==> src/rtl/mmt_sync_multi.sv <==
// Multi-channel level synchroniser with an optional per-channel stability filter
// and registered rise/fall edge detection. Channels are independent (not coherent).
module mmt_sync_multi #(
    parameter int               Width        = 8,
    parameter int               Depth        = 3,
    parameter int               FilterCycles = 0,
    parameter logic [Width-1:0] ResetVal     = '0
) (
    input  logic             clk,
    input  logic             rstn,
    input  logic [Width-1:0] in,
    output logic [Width-1:0] out,
    output logic [Width-1:0] rise,
    output logic [Width-1:0] fall
);

    logic [Width-1:0] sync_s;
    logic [Width-1:0] out_q;

    genvar gi;
    generate
        for (gi = 0; gi < Width; gi++) begin : g_chan
            logic [Depth-1:0] chain_q;

            always_ff @(posedge clk or negedge rstn) begin
                if (!rstn) begin
                    chain_q <= {Depth{ResetVal[gi]}};
                end else begin
                    chain_q <= {chain_q[Depth-2:0], in[gi]};
                end
            end

            assign sync_s[gi] = chain_q[Depth-1];

            if (FilterCycles == 0) begin : g_bypass
                assign out[gi] = sync_s[gi];
            end else begin : g_filter
                localparam int              CntW    = $clog2(FilterCycles + 1);
                localparam logic [CntW-1:0] CntLast = CntW'(FilterCycles - 1);

                logic [CntW-1:0] cnt_q, cnt_d;
                logic            lvl_q, lvl_d;

                // Any cycle where the synced level agrees with out restarts the count.
                always_comb begin
                    cnt_d = cnt_q;
                    lvl_d = lvl_q;
                    if (sync_s[gi] == lvl_q) begin
                        cnt_d = '0;
                    end else if (cnt_q == CntLast) begin
                        lvl_d = sync_s[gi];
                        cnt_d = '0;
                    end else begin
                        cnt_d = cnt_q + CntW'(1);
                    end
                end

                always_ff @(posedge clk or negedge rstn) begin
                    if (!rstn) begin
                        cnt_q <= '0;
                        lvl_q <= ResetVal[gi];
                    end else begin
                        cnt_q <= cnt_d;
                        lvl_q <= lvl_d;
                    end
                end

                assign out[gi] = lvl_q;
            end
        end
    endgenerate

    always_ff @(posedge clk or negedge rstn) begin
        if (!rstn) begin
            out_q <= ResetVal;
        end else begin
            out_q <= out;
        end
    end

    assign rise = out & ~out_q;
    assign fall = ~out & out_q;

endmodule

==> config.mk <==
export PLATFORM = asap7
export DESIGN_NAME = mmt_sync_multi
export DESIGN_NICKNAME = d
export VERILOG_FILES = /design/src/rtl/mmt_sync_multi.sv
export SDC_FILE = /design/constraint.sdc
export NUM_CORES = 1
export LEC_CHECK = 0
export BUFFER_PORTS_ARGS = -buffer_cell BUFx4_ASAP7_75t_R
export CAP_MARGIN = 20
export CORE_ASPECT_RATIO = 0.6
export CORE_MARGIN = 1
export CORE_UTILIZATION = 46
export CORNER = BC
export CTS_CLUSTER_DIAMETER = 20
export CTS_CLUSTER_SIZE = 28
export DETAILED_ROUTE_END_ITERATION = 12
export PLACE_DENSITY = 0.81
export SLEW_MARGIN = 40
export SYNTH_ARGS = -nofsm -noshare
export SYNTH_HDL_FRONTEND = slang
export SYNTH_SLANG_ARGS = --single-unit
==> constraint.sdc <==
# times in ps, capacitances in fF
create_clock -name clk -period 80 [get_ports clk]
set_input_delay 16 -clock clk [delete_from_list [all_inputs] [get_ports clk]]
set_output_delay 16 -clock clk [all_outputs]
set_load 5 [all_outputs]
==> run summary, run 1 <==
STA
----------------------------------------------------------------------------------------
Period Utilization, post-route                                                      180%
Total of endpoints with negative setup slack in the final report                      25
Worst clock skew                                                                 3.01 ps
Worst-Margin Slew                                                                97.2 ps
Timing-limited maximum frequency                                                6960 MHz
Final hold slack                                                                 3.73 ps
Final Hold Viols                                                                       0
RSZ-0062 raised after global routing                                                 yes
Worst setup slack after layout                                                  -63.6 ps
Accumulated negative setup slack                                                -1429 ps
Final critical-path required period                                               144 ps
Final Max Slew Viols                                                                   0
Tightest slew margin relative to the limit                                         69.6%

GLOBAL ROUTE
----------------------------------------------------------------------------------------
Maximum number of pins on one net before global-route repair                          33
Total global routing track utilization                                             4.82%
First-pass GRT wire length                                                        359 µm
Vias in the first global route                                                       894
Aggregate global routing overflow                                                      0

FLOORPLAN
----------------------------------------------------------------------------------------
Chip height                                                                      6.57 µm
DIE AREA                                                                        63.2 µm²
Count of pins on the block boundary                                                   34
Die width                                                                        9.62 µm
Placeable core region                                                           32.7 µm²
Initial core utilization                                                           49.1%
Row cnt                                                                               16

SYNTH
----------------------------------------------------------------------------------------
Mean cell area of the mapped netlist                                           0.198 µm²
Largest cells by area after synthesis                                       DFFASRHQNx1_ASAP7_75t_R, AND2x4_ASAP7_75t_R, INVx1_ASAP7_75t_R
Area leader, netlist                                                        DFFASRHQNx1_ASAP7_75t_R
Seq/Total Area, Yosys                                                              75.7%
Combined area of all synthesized cells                                          16.0 µm²
Warnings from Yosys                                                                    1
Distinct cell type count of the synthesized netlist                                    7
Top cell types by occurrence after synthesis                                DFFASRHQNx1_ASAP7_75t_R, INVx1_ASAP7_75t_R
Synthesized flop and latch total                                                      32
Leading cell type by number of instances after synthesis                    DFFASRHQNx1_ASAP7_75t_R
Post-synth top flop                                                         DFFASRHQNx1_ASAP7_75t_R
Number of instances in the synthesized netlist                                        81
Async set-or-reset flop fraction in the synthesized netlist                         100%
Area share of the leading cell type in the synthesized netlist                     75.7%

FINISH
----------------------------------------------------------------------------------------
Number of nets in the layout                                                         173
Fraction of final layout cells with drive strength greater than 1                  47.0%
Layout filler cell count                                                             133
Utilization after layout                                                           73.8%
ANT cells                                                                              0
Layout overhead on the synthesized area                                            50.5%

CLOCKING
----------------------------------------------------------------------------------------
Number of buffers created by CTS                                                       5
Clock tree from TritonCTS                                                          built
Number of H-tree levels                                                                2
Clk Latency, worst-skew pair                                                       37 ps
Clk Tree Root Cell                                                          BUFx2_ASAP7_75t_R
Sinks on the clock net                                                                32
Worst-case clock buffer depth                                                          2
Clock slew at the register clock pins of the worst setup and hold paths            23 ps

DRT
----------------------------------------------------------------------------------------
Remaining antenna violation count after routing                                        0
Drt drc                                                                                0
Count of vias placed by the detailed router                                          828
Routed M4 length                                                                   24 µm
Routed wire length per instance                                                  1.04 µm
Wire length reported by the detailed router                                       204 µm
Length of routed wiring on M2                                                      67 µm
Total M3 wirelength after detailed routing                                        103 µm
Via-to-Cell Ratio                                                                   4.22
Initial DRT Pass Iterations                                                            3
DRC marker count from the first detailed-route iteration                              29

OUTCOME
----------------------------------------------------------------------------------------
Result of the run                                                           finished with violations
Violated checks                                                             negative setup slack

CRITICAL PATH
----------------------------------------------------------------------------------------
Cell with the largest stage delay on the worst path                         DFFASRHQNx1_ASAP7_75t_R
Number of buffer and inverter instances along the worst setup path                     2
Peak per-stage delay on the critical path                                          51 ps
Path type of the worst setup path                                                reg2out
Top cell family by delay on the critical path                                 flip-flops
Setup crit start kind                                                           register
Required time at the worst-slack endpoint                                          64 ps
Max Fanout on Critical Path                                                            4
Critical Path, Cell by Cell                                                 INVx4, AND2x4, BUFx6f
Critical path data arrival time                                                   128 ps
Critical Path Sink Type                                                     primary output

JOB
----------------------------------------------------------------------------------------
Max-capacitance violation count                                                        0

WORST HOLD PATH
----------------------------------------------------------------------------------------
Worst hold path class                                                             in2reg

PLACE
----------------------------------------------------------------------------------------
Total half-perimeter wirelength after legalization and detailed placement         157 µm
Gpl congestion                                                                     0.485
Worst slack after detailed placement                                            -26.1 ps
Number of I/O port buffers                                                            33

POWER AND IR DROP
----------------------------------------------------------------------------------------
Leak                                                                             11.5 nW
Power density over the cells                                                46400 mW/mm²
Worst IR drop on VDD                                                            0.0115 V
Overall power after layout                                                     0.00112 W

-- cell usage in the layout (no fill, tap or decap) --
cell type / netlist / routed
DFFASRHQNx1_ASAP7_75t_R: 32 / 32
INVx3_ASAP7_75t_R: 0 / 1
NOR2x1_ASAP7_75t_R: 8 / 7
BUFx2_ASAP7_75t_R: 8 / 23
TIEHIx1_ASAP7_75t_R: 1 / 32
BUFx4f_ASAP7_75t_R: 0 / 1
BUFx3_ASAP7_75t_R: 0 / 1
INVx1_ASAP7_75t_R: 16 / 16
INVx4_ASAP7_75t_R: 8 / 9
NOR2x2_ASAP7_75t_R: 0 / 1
AND2x4_ASAP7_75t_R: 8 / 8
BUFx6f_ASAP7_75t_R: 0 / 18
BUFx12_ASAP7_75t_R: 0 / 1
BUFx4_ASAP7_75t_R: 0 / 14
-- per-layer routing --
layer / part of all wire (%) / up-vias / global-route usage, %
M7: 0 / - / 0
M6: 0 / 0 / 0
M5: 3.9 / 0 / 2.91
M4: 12 / 14 / 3.39
M3: 50 / 48 / 9.70
M2: 33 / 425 / 7.99
M1: - / 341 / -
-- logic make-up (layout without fill, tap and decap cells) --
group / after synthesis / after routing / share of synthesized area [%]
flip-flops: 32 / 32 / 75.7
buffers and inverters: 32 / 84 / 12.4
AND/OR/NAND/NOR: 16 / 16 / 11.6
other: 1 / 32 / 0.273
-- flip-flops by register name (all words and copies together) (netlist names) --
signal and cells:
g_chan.chain_q 24, out_q 8
-- what timing repair did --
item                                    4_1_cts  5_1_grt
endpoints found under the setup margin       24       25
hold buffers                                 18        0
hold endpoints to repair                     40        0
setup buffers                                 1        0
gates resized for setup                      32        5
cloned                                        0        0
-- worst paths after layout --
path | endpoint | slack [ps] | cells past startpoint | startpoint
min | g_chan[7].chain_q[0]$_DFF_PN0_ | 4 | 3 | in[7]
max reg2reg | out_q[1]$_DFF_PN0_ | -7 | 2 | g_chan[1].chain_q[2]$_DFF_PN0_
min reg2reg | g_chan[0].chain_q[2]$_DFF_PN0_ | 28 | 1 | g_chan[0].chain_q[1]$_DFF_PN0_
max in group asynchronous | g_chan[4].chain_q[2]$_DFF_PN0_ | 38 | 3 | rstn
max | rise[6] | -64 | 3 | g_chan[6].chain_q[2]$_DFF_PN0_
min in group asynchronous | g_chan[1].chain_q[0]$_DFF_PN0_ | 17 | 3 | rstn
-- worst register-to-register path, delay by kind of cell, from the launching register on --
family | cells | stage delay [ps]
buffers and inverters | 2 | 24
DFF | 1 | 51
-- cell type report --
class,count,area (µm²),share of cell area (%)
clock buffers,6,0.598,2.48
clock inverters,2,0.160,0.665
inverters,24,1.40,5.80
multi-input cells,16,1.92,7.98
flip-flops and latches,32,12.1,50.3
well taps,32,0.933,3.87
tie cells,32,1.40,5.80
repair buffers,52,5.57,23.1
-- metrics by stage --
| step | cell area (µm²) | instances |
|---|---|---|
| after global routing | 24.1 | 196 |
| after detailed placement | 21.2 | 169 |
| after CTS | 24.0 | 196 |
| final | 24.1 | 196 |
| after global placement | 21.2 | 169 |
| after floorplan | 17.7 | 112 |
-- power by group --
part	total (W)	leakage, nW	internal (W)	switching (W)
combinational	0.000204	7.13	0.000100	0.000103
clock	0.000393	0.560	0.000183	0.000211
sequential	0.000522	3.81	0.000502	0.0000198
total	0.00112	11.5	0.000785	0.000334
(Power assumes the default switching activity.)
==> run 2, diff against run 1 <==
- ABC_AREA: not set -> 1
- CORE_UTILIZATION: 46 -> 47
- PLACE_DENSITY: 0.81 -> 0.82
==> run summary, run 2 <==
OUTCOME
----------------------------------------------------------------------------------------
Result of the run                                                           finished with violations
Violated checks                                                             negative setup slack

STA
----------------------------------------------------------------------------------------
Period Utilization, post-route                                                      180%   about the same
Final critical-path required period                                               144 ps   +0.0125 ps
RSZ-0062 raised after global routing                                                 yes
Final Max Slew Viols                                                                   0   unchanged
Total of endpoints with negative setup slack in the final report                      27   +8.0%
Worst-Margin Slew                                                                52.5 ps   -44.7 ps
Timing-limited maximum frequency                                                6960 MHz   about the same
Worst clock skew                                                                 2.96 ps   -0.0466 ps
Final Hold Viols                                                                       0   unchanged
Tightest slew margin relative to the limit                                         83.6%   +14 points
Worst setup slack after layout                                                  -63.6 ps   -0.0125 ps
Final hold slack                                                                 3.59 ps   -0.144 ps

FINISH
----------------------------------------------------------------------------------------
Fraction of final layout cells with drive strength greater than 1                  51.6%   +4.7 points
Most frequent cells in the layout                                           DFFASRHQNx1_ASAP7_75t_R, TIEHIx1_ASAP7_75t_R, BUFx6f_ASAP7_75t_R
Layout overhead on the synthesized area                                            57.3%
Number of flip-flops in the largest register                                          24   unchanged
Register ranked first by flip-flop count                                    g_chan.chain_q
Number of nets in the layout                                                         191   +10%
ANT cells                                                                              0   unchanged
Layout filler cell count                                                             141   +6.0%
Leading registers by flop count                                             g_chan.chain_q (24), out_q (8)
Utilization after layout                                                           78.9%   +5.0 points

CRITICAL PATH
----------------------------------------------------------------------------------------
Worst reg-to-reg setup slack                                                      -11 ps   -5 ps
Setup crit start kind                                                           register
Critical path data arrival time                                                   128 ps   about the same
Number of cells traversed by the worst register-to-register path                       2   unchanged
Crit Reg-Reg Endpoint                                                       out_q[3]$_DFF_PN0_
Number of buffer and inverter instances along the worst setup path                     2   unchanged
Required time at the worst-slack endpoint                                          64 ps   about the same
Top cell family by delay on the critical path                                 flip-flops
Capturing instance or port of the critical path                                  fall[4]
Critical Path Sink Type                                                     primary output
Peak per-stage delay on the critical path                                          55 ps   +4 ps
R2r startpoint                                                              g_chan[3].chain_q[2]$_DFF_PN0_
Critical Path, Cell by Cell                                                 INVx4, NOR2x2, BUFx6f
Path type of the worst setup path                                                reg2out
Critical path startpoint                                                    g_chan[4].chain_q[2]$_DFF_PN0_
Cell with the largest stage delay on the worst path                         DFFASRHQNx1_ASAP7_75t_R
Max Fanout on Critical Path                                                            3   -1
Levels on crit path                                                                    3   unchanged

DRT
----------------------------------------------------------------------------------------
Routed M4 length                                                                   33 µm   +38%
Top routing layer in use                                                              M5
Length of routed wiring on M2                                                      72 µm   +7.5%
Initial DRT Pass Iterations                                                            2   -1
Count of vias placed by the detailed router                                          975   +18%
DRC marker count from the first detailed-route iteration                              11   -62%
Via-to-Cell Ratio                                                                   4.56   +7.8%
Wire length reported by the detailed router                                       262 µm   +28%
Drt drc                                                                                0   unchanged
Remaining antenna violation count after routing                                        0   unchanged
Routed wire length per instance                                                  1.22 µm   +18%
Total M3 wirelength after detailed routing                                        146 µm   +42%

JOB
----------------------------------------------------------------------------------------
Max-capacitance violation count                                                        0   unchanged

POWER AND IR DROP
----------------------------------------------------------------------------------------
Comb pwr share                                                                     18.1%   about the same
Internal power consumption                                                    0.000921 W   +17%
Power share of the sequential group                                                41.6%   -5.0 points
Power share of the clock group                                                     40.3%   +5.2 points
Proportion of total power due to net switching                                     27.0%   -2.8 points
Worst IR drop on VDD                                                            0.0117 V   +1.9%
Net switching power                                                           0.000341 W   +2.3%
Power density over the cells                                                48700 mW/mm²   +4.9%
Leak                                                                             12.3 nW   +6.6%

SYNTH
----------------------------------------------------------------------------------------
Combined area of all synthesized cells                                          16.5 µm²   +2.9%
Warnings from Yosys                                                                    1   unchanged
Area share of the leading cell type in the synthesized netlist                     73.6%   -2.1 points
Largest cells by area after synthesis                                       DFFASRHQNx1_ASAP7_75t_R, NOR2x2_ASAP7_75t_R, INVx1_ASAP7_75t_R
Fraction of the mapped netlist area in adder cells                                    0%   unchanged
Distinct cell type count of the synthesized netlist                                    8   +1
Seq/Total Area, Yosys                                                              73.6%   -2.1 points
Combinational family with the most area after synthesis                     buffers and inverters
Area leader, netlist                                                        DFFASRHQNx1_ASAP7_75t_R
Xor and xnor area share after synthesis                                               0%   unchanged
Synthesized flop and latch total                                                      32   unchanged
Post-synth top flop                                                         DFFASRHQNx1_ASAP7_75t_R
Top cell types by occurrence after synthesis                                DFFASRHQNx1_ASAP7_75t_R, INVx1_ASAP7_75t_R
Async set-or-reset flop fraction in the synthesized netlist                         100%   unchanged
Number of instances in the synthesized netlist                                        89   +9.9%
Mean cell area of the mapped netlist                                           0.185 µm²   -6.3%
Fraction of the mapped netlist area in simple logic gates                          11.3%   -0.33 points
Leading cell type by number of instances after synthesis                    DFFASRHQNx1_ASAP7_75t_R
Synthesized-area fraction occupied by ao, oa, aoi and oai cells                       0%   unchanged

FLOORPLAN
----------------------------------------------------------------------------------------
Chip height                                                                      6.59 µm   +0.26%
Die width                                                                        9.65 µm   +0.28%
DIE AREA                                                                        63.5 µm²   +0.54%
Row cnt                                                                               16   unchanged
Count of pins on the block boundary                                                   34   unchanged
Initial core utilization                                                           50.1%   +1.1 points
Placeable core region                                                           32.9 µm²   +0.71%

CLOCKING
----------------------------------------------------------------------------------------
Sinks on the clock net                                                                32   unchanged
Worst-case clock buffer depth                                                          2   unchanged
Clock tree from TritonCTS                                                          built
Number of buffers created by CTS                                                       5   unchanged
Clock slew at the register clock pins of the worst setup and hold paths            22 ps   about the same
Clk Latency, worst-skew pair                                                       37 ps   about the same
Number of H-tree levels                                                                2   unchanged
Clk Tree Root Cell                                                          BUFx2_ASAP7_75t_R

GLOBAL ROUTE
----------------------------------------------------------------------------------------
Aggregate global routing overflow                                                      0   unchanged
Maximum number of pins on one net before global-route repair                          18   -45%
Vias in the first global route                                                      1020   +14%
Total global routing track utilization                                             5.91%   +1.1 points
First-pass GRT wire length                                                        437 µm   +22%

WORST HOLD PATH
----------------------------------------------------------------------------------------
Worst hold path class                                                           in2async

PLACE
----------------------------------------------------------------------------------------
Gpl congestion                                                                     0.525   +8.2%
Number of I/O port buffers                                                            33   unchanged
Total half-perimeter wirelength after legalization and detailed placement         181 µm   +15%

## run 2: changes by cell type in the layout (fill, tap and decap cells not counted), sizes merged
cell	change
INV	+6
AND2	-8
NOR2	+8
BUF	+12
## run 2: what timing repair did
action	4_1_cts	5_1_grt
setup buffers	8	2
hold buffers	19	0
hold endpoints to repair	40	0
resized for setup	48	1
setup endpoints to repair	24	28
pin swaps	7	2
## run 2: power groups by stage
stage                     clock network (W)  registers [W]  logic (W)
after floorplan                           0       0.000541   0.000112
after global placement                    0       0.000542   0.000161
after detailed placement                  0       0.000543   0.000164
after CTS                          0.000511       0.000525   0.000224
after global routing               0.000532       0.000526   0.000238
final                              0.000509       0.000525   0.000229
## run 2: area by class of cell
type,count,area [µm²],area share [%]
clock buffers,8,1.01,3.88
multi-input cells,16,1.87,7.20
flip-flops and latches,32,12.1,46.8
well taps,32,0.933,3.60
tie cells,32,1.40,5.40
repair buffers,62,6.74,26.0
inverters,32,1.87,7.20
## run 2: worst reg2reg max path, stage delays in order, from the launching register on
cell	delay, ps
DFFASRHQNx1_ASAP7_75t_R	55
INVx4_ASAP7_75t_R	12
BUFx3_ASAP7_75t_R	14
## run 2: layer usage
| metal | GRT usage (%) | vias to the layer above |
|---|---|---|
| M7 | 0 | - |
| M6 | 0 | 0 |
| M5 | 2.19 | 0 |
| M4 | 4.52 | 22 |
| M3 | 13.4 | 54 |
| M2 | 8.84 | 522 |
| M1 | - | 377 |
## run 2: kinds of logic (layout without fill, tap and decap cells)
logic type             Yosys count  after routing
buffers and inverters           40            102
flip-flops                      32             32
other                            1             32
AND/OR/NAND/NOR                 16             16
## run 2: how the worst min path moves through the flow
stage,from,end,slack [ps],depth (start not counted)
5_1_grt,in[3],g_chan[3].chain_q[0]$_DFF_PN0_,2,3
3_5_place_dp,in[1],g_chan[1].chain_q[0]$_DFF_PN0_,22,1
4_1_cts,rstn,g_chan[1].chain_q[0]$_DFF_PN0_,2,3
2_1_floorplan,rstn,g_chan[0].chain_q[0]$_DFF_PN0_,-0.9,0
6_report,rstn,g_chan[2].chain_q[2]$_DFF_PN0_,4,3
3_3_place_gp,in[2],g_chan[2].chain_q[0]$_DFF_PN0_,22,1
## run 2: metrics by stage
stage / total power, W / setup WS, ps / std cells / instance area (µm²) / setup TNS (ps)
global placement: 0.000703 / -25.2 / 177 / 21.6 / -529
global route: 0.00130 / -69.0 / 214 / 25.9 / -1554
floorplan: 0.000653 / -10.2 / 120 / 18.4 / -223
CTS: 0.00126 / -64.8 / 212 / 25.7 / -1434
finish: 0.00126 / -63.6 / 214 / 25.9 / -1428
detailed placement: 0.000707 / -27.2 / 177 / 21.6 / -561
==> run 3, diff against run 2 <==
- SKIP_CTS_REPAIR_TIMING: not set -> 1
==> run summary, run 3 (synthesis gave the netlist of run 2 again) <==
POWER AND IR DROP
----------------------------------------------------------------------------------------
Power share of the clock group                                                     40.3%   about the same
Power share of the sequential group                                                42.0%   +0.4 points
Comb pwr share                                                                     17.7%   -0.4 points
Worst IR drop on VDD                                                            0.0115 V   -1.3%
Power density over the cells                                                48800 mW/mm²   +0.31%
Overall power after layout                                                     0.00125 W   -0.65%
Proportion of total power due to net switching                                     26.9%   -0.18 points
Internal power consumption                                                    0.000917 W   -0.40%
Leak                                                                             12.1 nW   -1.8%
Net switching power                                                           0.000337 W   -1.3%

DRT
----------------------------------------------------------------------------------------
Length of routed wiring on M2                                                      75 µm   +4.2%
Wire length reported by the detailed router                                       262 µm   unchanged
Count of vias placed by the detailed router                                          954   -2.2%
Remaining antenna violation count after routing                                        0   unchanged
Drt drc                                                                                0   unchanged
Routed M4 length                                                                   26 µm   -21%
Initial DRT Pass Iterations                                                            2   unchanged
Routed wire length per instance                                                  1.24 µm   +0.94%
Total M3 wirelength after detailed routing                                        149 µm   +2.1%
DRC marker count from the first detailed-route iteration                              17   +6
Via-to-Cell Ratio                                                                   4.50   -1.2%

WORST HOLD PATH
----------------------------------------------------------------------------------------
Worst hold path class                                                             in2reg

CRITICAL PATH
----------------------------------------------------------------------------------------
Critical Path, Cell by Cell                                                 INVx2, NOR2x1, BUFx6f
Required time at the worst-slack endpoint                                          64 ps   about the same
Number of buffer and inverter instances along the worst setup path                     2   unchanged
Peak per-stage delay on the critical path                                          54 ps   about the same
Critical Path Sink Type                                                     primary output
Critical path data arrival time                                                   128 ps   about the same
Top cell family by delay on the critical path                                 flip-flops
Path type of the worst setup path                                                reg2out
Max Fanout on Critical Path                                                            2   -1
Cell with the largest stage delay on the worst path                         DFFASRHQNx1_ASAP7_75t_R
Setup crit start kind                                                           register

GLOBAL ROUTE
----------------------------------------------------------------------------------------
Total global routing track utilization                                             4.96%   -0.95 points
Maximum number of pins on one net before global-route repair                          33   +15
First-pass GRT wire length                                                        369 µm   -16%
Aggregate global routing overflow                                                      0   unchanged
Vias in the first global route                                                       906   -11%

CLOCKING
----------------------------------------------------------------------------------------
Clock slew at the register clock pins of the worst setup and hold paths            22 ps   about the same
Worst-case clock buffer depth                                                          2   unchanged
Number of buffers created by CTS                                                       5   unchanged
Number of H-tree levels                                                                2   unchanged
Clk Latency, worst-skew pair                                                       37 ps   about the same
Clk Tree Root Cell                                                          BUFx2_ASAP7_75t_R
Clock tree from TritonCTS                                                          built
Sinks on the clock net                                                                32   unchanged

FINISH
----------------------------------------------------------------------------------------
Register ranked first by flip-flop count                                    g_chan.chain_q
Fraction of final layout cells with drive strength greater than 1                  51.1%   -0.54 points
Final cell count without fillers                                                     212   -0.93%
Utilization after layout                                                           78.1%   -0.75 points
Layout overhead on the synthesized area                                            55.8%
Non-Filler Cell Area, Final                                                     25.7 µm²   -0.96%
Number of nets in the layout                                                         189   -1.0%
Number of flip-flops in the largest register                                          24   unchanged
ANT cells                                                                              0   unchanged
Leading registers by flop count                                             g_chan.chain_q (24), out_q (8)
Most frequent cells in the layout                                           DFFASRHQNx1_ASAP7_75t_R, TIEHIx1_ASAP7_75t_R, BUFx2_ASAP7_75t_R

OUTCOME
----------------------------------------------------------------------------------------
Result of the run                                                           finished with violations
Violated checks                                                             negative setup slack

PLACE
----------------------------------------------------------------------------------------
Gpl congestion                                                                     0.525   unchanged
Total instance count after detailed placement                                        177   unchanged
Worst slack after detailed placement                                            -27.2 ps   unchanged
Number of I/O port buffers                                                            33   unchanged
Total half-perimeter wirelength after legalization and detailed placement         181 µm   unchanged
Cell area after placement                                                       21.6 µm²   unchanged

STA
----------------------------------------------------------------------------------------
Tightest slew margin relative to the limit                                         80.4%   -3.2 points
Worst setup slack after layout                                                  -64.1 ps   -0.485 ps
Worst-Margin Slew                                                                62.9 ps   +10.4 ps
Final Hold Viols                                                                       0   unchanged
Final critical-path required period                                               144 ps   +0.485 ps
Worst clock skew                                                                 2.81 ps   -0.151 ps
Final Max Slew Viols                                                                   0   unchanged
Total of endpoints with negative setup slack in the final report                      26   -3.7%
RSZ-0062 raised after global routing                                                 yes
Period Utilization, post-route                                                      180%   +0.61 points
Timing-limited maximum frequency                                                6940 MHz   -0.34%

FLOORPLAN
----------------------------------------------------------------------------------------
Row cnt                                                                               16   unchanged
Die width                                                                        9.65 µm   unchanged
Chip height                                                                      6.59 µm   unchanged
Placeable core region                                                           32.9 µm²   unchanged
Count of pins on the block boundary                                                   34   unchanged
Initial core utilization                                                           50.1%   unchanged
DIE AREA                                                                        63.5 µm²   unchanged

JOB
----------------------------------------------------------------------------------------
Max-capacitance violation count                                                        0   unchanged

run 3: stage by stage:
stage                     hold WS (ps)  setup TNS [ps]
after floorplan                 -0.903            -223
after global placement            22.2            -529
after detailed placement          22.3            -561
after CTS                        -20.0           -1596
after global routing              1.77           -1554
final                             4.95           -1434
run 3: worst min-delay path, delay by kind of cell:
| kind | cells | cell delay, ps |
|---|---|---|
| buf+inv | 3 | 40 |
run 3: area by class of cell:
class	instances	area, µm²
tie cells	32	1.40
repair buffers	60	6.49
flip-flops and latches	32	12.1
well taps	32	0.933
clock buffers	8	1.01
inverters	32	1.87
multi-input cells	16	1.87
fillers	156	7.20
run 3: path summary, 6_finish.rpt:
kind	start	end	slack [ps]	depth (start not counted)
max	out_q[2]$_DFF_PN0_	rise[2]	-64	3
min	in[3]	g_chan[3].chain_q[0]$_DFF_PN0_	5	3
max reg2reg	g_chan[3].chain_q[2]$_DFF_PN0_	out_q[3]$_DFF_PN0_	-11	2
min reg2reg	g_chan[5].chain_q[0]$_DFF_PN0_	g_chan[5].chain_q[1]$_DFF_PN0_	28	1
max in group asynchronous	rstn	g_chan[1].chain_q[2]$_DFF_PN0_	15	5
min in group asynchronous	rstn	g_chan[7].chain_q[0]$_DFF_PN0_	13	4
run 3: metal layers:
layer,up-vias,global-route usage [%],part of all wire (%)
M4,21,4.52,9.9
M3,57,10.5,57
M5,0,2.19,3.8
M2,503,7.35,29
M1,373,-,-
M7,-,0,0
M6,0,0,0
run 3: power by group through the flow:
stage               Clock, W  Sequential [W]  Combinational (W)
finish              0.000505        0.000527           0.000222
floorplan                  0        0.000541           0.000112
global route        0.000528        0.000528           0.000231
CTS                 0.000511        0.000529           0.000164
detailed placement         0        0.000543           0.000164
global placement           0        0.000542           0.000161
